## src/rtl/led_status_ctrl.sv

```systemverilog
// Per-channel status LED driver: OFF/ON/SLOW/FAST/CODE/EXT modes with run-time configuration.
// Optional mode 6 BREATHE (triangle-ramp PWM) is built only when LED_STATUS_BREATHE_EN is defined.
module led_status_ctrl #(
    parameter int LED_NUM   = 6,
    parameter int CLK_DIV   = 5_000_000,
    parameter int CODE_W    = 4,
    parameter int BURST_GAP = 4,
    localparam int CHAN_W   = (LED_NUM > 1) ? $clog2(LED_NUM) : 1
) (
    input  logic               clk_50m,
    input  logic               reset_n,
    input  logic               cfg_valid,
    output logic               cfg_ready,
    input  logic [CHAN_W-1:0]  cfg_chan,
    input  logic [2:0]         cfg_mode,
    input  logic [CODE_W-1:0]  cfg_code,
    output logic               cfg_err,
    input  logic [LED_NUM-1:0] led_ext,
    output logic               tick,
    output logic [LED_NUM-1:0] led
);

    localparam int CNT_W = $clog2(CLK_DIV);
    localparam int Q     = CLK_DIV / 4;
    localparam int GAP_W = (BURST_GAP > 1) ? $clog2(BURST_GAP) : 1;

    localparam logic [2:0] M_OFF     = 3'd0;
    localparam logic [2:0] M_ON      = 3'd1;
    localparam logic [2:0] M_SLOW    = 3'd2;
    localparam logic [2:0] M_FAST    = 3'd3;
    localparam logic [2:0] M_CODE    = 3'd4;
    localparam logic [2:0] M_EXT     = 3'd5;
    localparam logic [2:0] M_BREATHE = 3'd6;

    typedef enum logic [1:0] {IDLE, ON_PH, OFF_PH, GAP} code_state_t;

    logic [CNT_W-1:0] cnt;
    logic             slow_ph, fast_ph;
    logic             slow_nx, fast_nx, fast_strobe;

    logic accept, chan_ok, mode_ok, write_ok;

    logic [2:0]        mode     [LED_NUM];
    logic [2:0]        mode_nx  [LED_NUM];
    logic [CODE_W-1:0] code     [LED_NUM];
    logic [CODE_W-1:0] code_nx  [LED_NUM];
    logic [CODE_W-1:0] flash    [LED_NUM];
    logic [CODE_W-1:0] flash_nx [LED_NUM];
    logic [GAP_W-1:0]  gap      [LED_NUM];
    logic [GAP_W-1:0]  gap_nx   [LED_NUM];
    code_state_t       state    [LED_NUM];
    code_state_t       state_nx [LED_NUM];
    logic [LED_NUM-1:0] led_nx;

    always_comb begin
        tick        = (int'(cnt) == CLK_DIV - 1);
        fast_strobe = (int'(cnt) == Q - 1)     || (int'(cnt) == 2 * Q - 1) ||
                      (int'(cnt) == 3 * Q - 1) || (int'(cnt) == 4 * Q - 1);
        slow_nx     = slow_ph ^ tick;
        fast_nx     = fast_ph ^ fast_strobe;
    end

    // Prescaler and global phases are shared by every channel and never touched by writes
    always_ff @(posedge clk_50m or negedge reset_n) begin
        if (!reset_n) begin
            cnt     <= '0;
            slow_ph <= 1'b0;
            fast_ph <= 1'b0;
        end else begin
            cnt     <= tick ? '0 : cnt + CNT_W'(1);
            slow_ph <= slow_nx;
            fast_ph <= fast_nx;
        end
    end

    always_comb begin
        accept  = cfg_valid && cfg_ready;
        chan_ok = (int'(cfg_chan) < LED_NUM);
`ifdef LED_STATUS_BREATHE_EN
        mode_ok = (cfg_mode != 3'd7);
`else
        mode_ok = (cfg_mode < M_BREATHE);
`endif
        write_ok = accept && chan_ok && mode_ok;
    end

    always_ff @(posedge clk_50m or negedge reset_n) begin
        if (!reset_n) begin
            cfg_ready <= 1'b1;
            cfg_err   <= 1'b0;
        end else begin
            cfg_ready <= !accept;
            cfg_err   <= accept && !(chan_ok && mode_ok);
        end
    end

`ifdef LED_STATUS_BREATHE_EN
    localparam int STEP   = (CLK_DIV / 256 > 0) ? CLK_DIV / 256 : 1;
    localparam int STEP_W = (STEP > 1) ? $clog2(STEP) : 1;

    logic [7:0]        pwm, duty;
    logic              duty_up;
    logic [STEP_W-1:0] step_cnt;
    logic              breathe_led;

    assign breathe_led = (pwm < duty);

    always_ff @(posedge clk_50m or negedge reset_n) begin
        if (!reset_n) begin
            pwm      <= '0;
            duty     <= '0;
            duty_up  <= 1'b1;
            step_cnt <= '0;
        end else begin
            pwm <= pwm + 8'd1;
            if (int'(step_cnt) == STEP - 1) begin
                step_cnt <= '0;
                if (duty_up) begin
                    if (duty == 8'hFF) begin
                        duty_up <= 1'b0;
                        duty    <= 8'hFE;
                    end else begin
                        duty <= duty + 8'd1;
                    end
                end else begin
                    if (duty == 8'h00) begin
                        duty_up <= 1'b1;
                        duty    <= 8'h01;
                    end else begin
                        duty <= duty - 8'd1;
                    end
                end
            end else begin
                step_cnt <= step_cnt + STEP_W'(1);
            end
        end
    end
`endif

    // A write to a channel overrides a coincident tick for that channel only
    always_comb begin
        led_nx = '0;
        for (int i = 0; i < LED_NUM; i++) begin
            mode_nx[i]  = mode[i];
            code_nx[i]  = code[i];
            state_nx[i] = state[i];
            flash_nx[i] = flash[i];
            gap_nx[i]   = gap[i];
            if (write_ok && (int'(cfg_chan) == i)) begin
                mode_nx[i]  = cfg_mode;
                code_nx[i]  = cfg_code;
                state_nx[i] = IDLE;
                flash_nx[i] = '0;
                gap_nx[i]   = '0;
            end else if (tick && (mode[i] == M_CODE)) begin
                case (state[i])
                    IDLE: begin
                        if (code[i] != '0) state_nx[i] = ON_PH;
                    end
                    ON_PH: begin
                        state_nx[i] = OFF_PH;
                        flash_nx[i] = flash[i] + CODE_W'(1);
                    end
                    OFF_PH: begin
                        if (flash[i] < code[i]) begin
                            state_nx[i] = ON_PH;
                        end else begin
                            state_nx[i] = GAP;
                            gap_nx[i]   = '0;
                        end
                    end
                    default: begin
                        if (gap[i] == GAP_W'(BURST_GAP - 1)) begin
                            state_nx[i] = ON_PH;
                            flash_nx[i] = '0;
                            gap_nx[i]   = '0;
                        end else begin
                            gap_nx[i] = gap[i] + GAP_W'(1);
                        end
                    end
                endcase
            end

            // led is computed from next-state values so a write shows after one cycle
            case (mode_nx[i])
                M_OFF:   led_nx[i] = 1'b0;
                M_ON:    led_nx[i] = 1'b1;
                M_SLOW:  led_nx[i] = slow_nx;
                M_FAST:  led_nx[i] = fast_nx;
                M_CODE:  led_nx[i] = (state_nx[i] == ON_PH);
                M_EXT:   led_nx[i] = led_ext[i];
`ifdef LED_STATUS_BREATHE_EN
                M_BREATHE: led_nx[i] = breathe_led;
`endif
                default: led_nx[i] = 1'b0;
            endcase
        end
    end

    always_ff @(posedge clk_50m or negedge reset_n) begin
        if (!reset_n) begin
            for (int i = 0; i < LED_NUM; i++) begin
                mode[i]  <= M_OFF;
                code[i]  <= '0;
                state[i] <= IDLE;
                flash[i] <= '0;
                gap[i]   <= '0;
            end
            led <= '0;
        end else begin
            for (int i = 0; i < LED_NUM; i++) begin
                mode[i]  <= mode_nx[i];
                code[i]  <= code_nx[i];
                state[i] <= state_nx[i];
                flash[i] <= flash_nx[i];
                gap[i]   <= gap_nx[i];
            end
            led <= led_nx;
        end
    end

endmodule

```

## config.mk

```make
export PLATFORM = ihp-sg13g2
export DESIGN_NAME = led_status_ctrl
export DESIGN_NICKNAME = d
export VERILOG_FILES = /design/src/rtl/led_status_ctrl.sv
export SDC_FILE = /design/constraint.sdc
export NUM_CORES = 1
export LEC_CHECK = 0
export BUFFER_PORTS_ARGS = -buffer_cell sg13g2_buf_1
export CORE_AREA = 20 20 160 233
export DETAILED_ROUTE_END_ITERATION = 8
export DIE_AREA = 0 0 180 253
export PLACE_DENSITY = 0.69
export SETUP_SLACK_MARGIN = 0.5
export SYNTH_ARGS = -nofsm -noshare
export SYNTH_HDL_FRONTEND = slang
export SYNTH_SLANG_ARGS = --single-unit
```

## constraint.sdc

```tcl
create_clock -name clk_50m -period 2.74 [get_ports clk_50m]
set_input_delay 0.137 -clock clk_50m [delete_from_list [all_inputs] [get_ports clk_50m]]
set_output_delay 0.137 -clock clk_50m [all_outputs]
set_load 0.005 [all_outputs]
```

### Word-level counts from Yosys, hierarchy flattened

Cells that the tools add are included.

| word-level totals | value |
|---|---|
| flip-flop bits (word level) | 123 |
| bits of input ports | 19 |
| output and inout bits | 9 |

| cells by class | value |
|---|---|
| $add $sub $neg | 13 |
| order comparisons | 8 |
| equality and inequality tests | 87 |
| muxes and demuxes | 103 |
| bitwise gates (word level) | 2 |
| reduce and logical (&&, ||, !) cells | 71 |

Operators by type and width:

| operator | count |
|---|---|
| 2-bit two-way mux | 54 |
| 4-bit two-way mux | 18 |
| 23-bit == test, second input constant | 3 |
| 3-bit == test, second input constant | 22 |
| 4-bit case mux with 2 select lines | 6 |
| 3-bit by 2-bit == test with 1-bit output, second input constant | 13 |
| 2-bit case mux with 3 select lines | 6 |
| 3-bit AND reduction | 12 |
| 1-bit case mux with 5 select lines | 6 |
| 4-bit by 1-bit adder with 4-bit output, second input constant | 6 |
| 2-bit by 1-bit == test with 1-bit output, second input constant | 12 |
| 2-bit == test, second input constant | 12 |
| 4-bit < comparator | 6 |
| 2-bit by 1-bit inequality test with 1-bit output, second input constant | 12 |
| 2-bit case mux with 2 select lines | 6 |
| 4-bit nonzero test | 6 |
| 2-bit OR reduction | 12 |
| 23-bit by 1-bit adder with 23-bit output, second input constant | 1 |
| 23-bit by 22-bit == test with 1-bit output, second input constant | 1 |
| 23-bit two-way mux | 1 |
| 3-bit by 1-bit == test with 1-bit output, second input constant | 6 |
| 3-bit two-way mux | 6 |
| 3-bit inequality test, second input constant | 6 |
| 3-bit nonzero test | 6 |
| other kinds (9) | 45 |

### Depth between registers and ports, before layout

| depth | value |
|---|---|
| depth in word-level cells | 7 |
| mapped depth | 12 |
| gate-level depth less buffers | 8 |

### Least setup slack after synthesis

No wires, ideal clock.

| timing | value |
|---|---|
| path type | reg-to-reg |
| start point | register cnt[0] |
| end point | register cnt[22] |
| library setup time | 0.122 ns |
| arrival time | 1.398 ns |
| required time | 2.618 ns |
| path slack | 1.220 ns |
| cell stages (with the launch flop) | 9 |
| path buffers | 1 |
| clock period less this slack | 1.520 ns |
| path through | dfrbpq_1 > and4_1 > buf_8 > nand4_1 > nor4_2 > nand3_1 > nor3_2 > a21oi_1 > mux2_1 |

| on the way | value |
|---|---|
| longest elaborated chain between the ends | 2 |
| elaborated cells on any way between the ends | 3 |
| those cells by class | 1 x add/sub; 1 x eq/ne; 1 x mux |

Ends and longest elaborated chain:

| what | line | text |
|---|---|---|
| from (decl) | 37 | `logic [CNT_W-1:0] cnt;` |
| from (signal assigned) | 70 | `cnt <= tick ? '0 : cnt + CNT_W'(1);` |
| 23-bit by 1-bit adder with 23-bit output or 23-bit == test (tied branches) | 70, 56 |  |
| 23-bit two-way mux * | 70 |  |

Mark *: on every way between the ends. The rest lies on a longest branch, timed or not.
A chain may end at the register's enable or synchronous reset.

### Worst setup path after layout

| timing | value |
|---|---|
| start point | register cnt[18] |
| end point | output tick |

| on the way | value |
|---|---|
| longest elaborated chain between the ends | 1 |

Ends and longest elaborated chain:

| what | line | text |
|---|---|---|
| 23-bit == test | 56 | `tick = (int'(cnt) == CLK_DIV - 1);` |
| to (decl) | 19 | `output logic tick,` |

No other way between the ends.

==> out/metrics.yaml <==
global_routing:
  antenna_found_initial: 0
  grt_use_metal3_pct: 9.37
  grt.busiest_layer: "Metal2"
  grt_pass1_wl_um: 36700
  grt_use_metal4_pct: 0.0589
  grt_max_degree: 17
  grtUsageTotal_pct: 6.82
  use_metal2_pct: 19.1
  overflow: 0
  grt_pass1_vias: 5740
sta:
  setup_viol_count_final: 0
  whs_ns: 0.0541
  hold_viol_final: 0
  skew_ns: 0.0169
  timing.final.crit_share_pct: 71.3
  fin_crit_ns: 1.95
  max_freq_ghz: 0.512
  rsz0062_at_grt: "no"
  final_max_slew_viol_count: 0
  maxSlewHeadroom_pct: 71.3
  fanout_violations: 1
  worst_pin_slew_ns: 0.720
  fin_tns_setup_ns: 0
yosys:
  avgSynthCellArea_sq_um: 15.8
  syn_inst: 786
  yosysWarnings: 1
  synth_fp_nets: 805
  synth.yosys.seq_area_share_pct: 48.6
  synth_cell_type_count: 34
  synth_seq_cells: 123
  syn-cell-area_sq_um: 12400
pwr:
  share_comb_of_total_power_pct: 9.4
  total_power_mw: 5.94
  seqPwrFrac_pct: 49.8
  p_clk_share_pct: 40.8
  p_int_mw: 4.77
  peakVddDrop_mv: 5.35
  p_sw_share_pct: 19.6
  powerDensity_nw_per_um2: 421
  p_switching_mw: 1.16
  p_leak_nw: 1020
route:
  drt-initial-drc-count: 444
  wl_um: 22700
  drc: 0
  postRouteAntennaNets: 0
  via_per_inst: 6.74
  firstDrtPassIters: 4
  wl_per_cell_um: 26.2
  vias: 5826
setup_path:
  endpoint: "tick"
  crit_chain: "nand4_1 > nor4_1 > nand4_1 > buf_4 > inv_4 > buf_1 > buf_1 > buf_1"
  startpoint: "cnt[18]"
  r2r_cells: 10
  path_class: "register to primary output"
  worstPathRequired_ns: 2.60
  reg2reg_from: "cnt[18]"
  max_stage_delay_ns: 0.23
  r2r-end: "led[5]"
  regToRegSetupSlack_ns: 0.92
  critPathLaunchType: "register"
  end_kind: "primary output"
  slowest_stage: "dfrbpq_1"
  arrival_ns: 1.82
  crit_top_cell: "buf_1"
  cp_max_fo: 8
die:
  die_area_sq_um: 45500
  core_area_sq_um: 29000
  initial_utilization_pct: 42.7
  taps: 0
  row_count: 55
  die_w_um: 180
  pin_count: 28
  die_h_um: 253
cells_and_area:
  nets: 881
  drive_gt1_share_pct: 6.82
  final_common_cell: "dfrbpq_1"
  antenna-diode-count: 0
  area_growth_pct: 13.7
  final_cell_mix: "dfrbpq_1, o21ai_1, buf_1"
placed_design:
  gp_congestion: 0.486
  hpwl_um: 16400
  io_buffers: 27
clock_tree:
  cts.sinks: 123
  post_cts_resize_count: 0
  numCtsBuffers: 49
  clock_latency_ns: 0.37
  cts_buffer_depth: 3
  cts_htree_levels: 5
  cts_root_buffer: "buf_8"
  clk_pin_slew_ns: 0.02
  cts_tree: "built"
run:
  cap_violations: 0
hold_path:
  hp-class: "primary input to register"
status:
  violations: "max-fanout violations"
  status: "complete, but fails checks"
-- cell usage after synthesis --
| master | n | area, sq um |
|---|---|---|
| dfrbpq_1 | 123 | 6030 |
| nand2_1 | 64 | 464 |
| and3_1 | 3 | 38.1 |
| nor4_2 | 4 | 87.1 |
| inv_1 | 47 | 256 |
| o21ai_1 | 95 | 862 |
| or3_1 | 8 | 102 |
| mux2_1 | 32 | 581 |
| or4_1 | 5 | 72.6 |
| nor3_1 | 16 | 145 |
| nand3_1 | 50 | 454 |
| nor2b_2 | 1 | 12.7 |
| nand2b_1 | 31 | 281 |
| buf_1 | 39 | 283 |
| a21oi_1 | 40 | 363 |
| nor2b_1 | 25 | 227 |
| buf_8 | 1 | 23.6 |
| xnor2_1 | 15 | 218 |
| xor2_1 | 7 | 102 |
| nor2_1 | 49 | 356 |
| nor3_2 | 1 | 16.3 |
| inv_4 | 1 | 10.9 |
| nand3b_1 | 18 | 229 |
| a22oi_1 | 15 | 163 |
| nor2_2 | 1 | 10.9 |
| nand4_1 | 26 | 283 |
| or2_1 | 10 | 90.7 |
| buf_2 | 8 | 72.6 |
| and2_1 | 18 | 163 |
| and4_1 | 6 | 87.1 |
| a21o_1 | 2 | 25.4 |
| a21oi_2 | 1 | 14.5 |
| a221oi_1 | 8 | 116 |
| nor4_1 | 16 | 174 |
-- stage by stage --
| stage | utilization (%) | std cells | cell area [sq um] | setup slack [ns] |
|---|---|---|---|---|
| 5_1_grt | 48.6 | 865 | 14100 | 0.626 |
| 4_1_cts | 48.5 | 863 | 14100 | 0.583 |
| 3_5_place_dp | 43.2 | 808 | 12500 | 0.799 |
| 2_1_floorplan | - | 786 | 12400 | 1.22 |
| 6_report | 48.6 | 865 | 14100 | 0.786 |
| 3_3_place_gp | 43.2 | 808 | 12500 | 0.837 |
-- area by class of cell --
class                      instances  area, sq um
clock buffer                      49         1500
clock inverter                     5         27.2
fill                            1672        14900
inverter                          48          267
multi-input combinational        567         5740
sequential                       123         6030
timing repair buffer              73          546
-- flip-flops by register name, summed over array words and instances, names as in the netlist, 6 cells and up --
register / cells
flash: 24
mode: 18
state: 12
code: 24
led: 6
cnt: 23
gap: 12
-- routing by layer --
metal / up-vias / wire length (um)
Metal1: 3003 / -
Metal2: 2676 / 12600
Metal3: 147 / 9260
Metal4: 0 / 827
Metal5: - / 0
-- power groups by stage --
stage | clock network, mW | logic [mW] | registers (mW)
global placement | 0 | 0.543 | 2.97
global route | 2.54 | 0.626 | 2.99
CTS | 2.44 | 0.556 | 2.96
detailed placement | 0 | 0.552 | 2.97
floorplan | 0 | 0.447 | 2.90
finish | 2.42 | 0.556 | 2.96
-- critical path: cells and delay by family, from the launching register on --
family / cells / cell delay, ns
flip-flops: 1 / 0.23
buffers and inverters: 5 / 0.69
AND/OR/NAND/NOR: 3 / 0.52
-- kinds of logic (layout without fill, tap and decap cells) --
kind of cell	count (synthesis)	after routing	synth area share, %
AOI/OAI and AO/OA	161	161	12.4
and+or+nand+nor	352	352	26.5
xor gates and xnor gates	22	22	2.57
muxes	32	32	4.68
DFF	123	123	48.6
buffers and inverters	96	175	5.21
-- worst min-delay path by stage --
stage / to / slack (ns) / cells after the start / from
after CTS: led[3] / 0.04 / 3 / led_ext[3]
after global routing: led[2] / 0.03 / 4 / led_ext[2]
final: led[2] / 0.05 / 4 / led_ext[2]
after detailed placement: mode[13] / 0.28 / 2 / mode[13]
after floorplan: cfg_err / 0.23 / 0 / reset_n
after global placement: cnt[3] / 0.27 / 1 / cnt[3]
-- timing repair --
action                                 4_1_cts  5_1_grt
setup endpoints to repair                    0        1
hold buffers                                 1        0
setup buffers                                0        2
endpoints found under the hold margin        1        0
No activity file was read; power rests on OpenSTA's default activity.
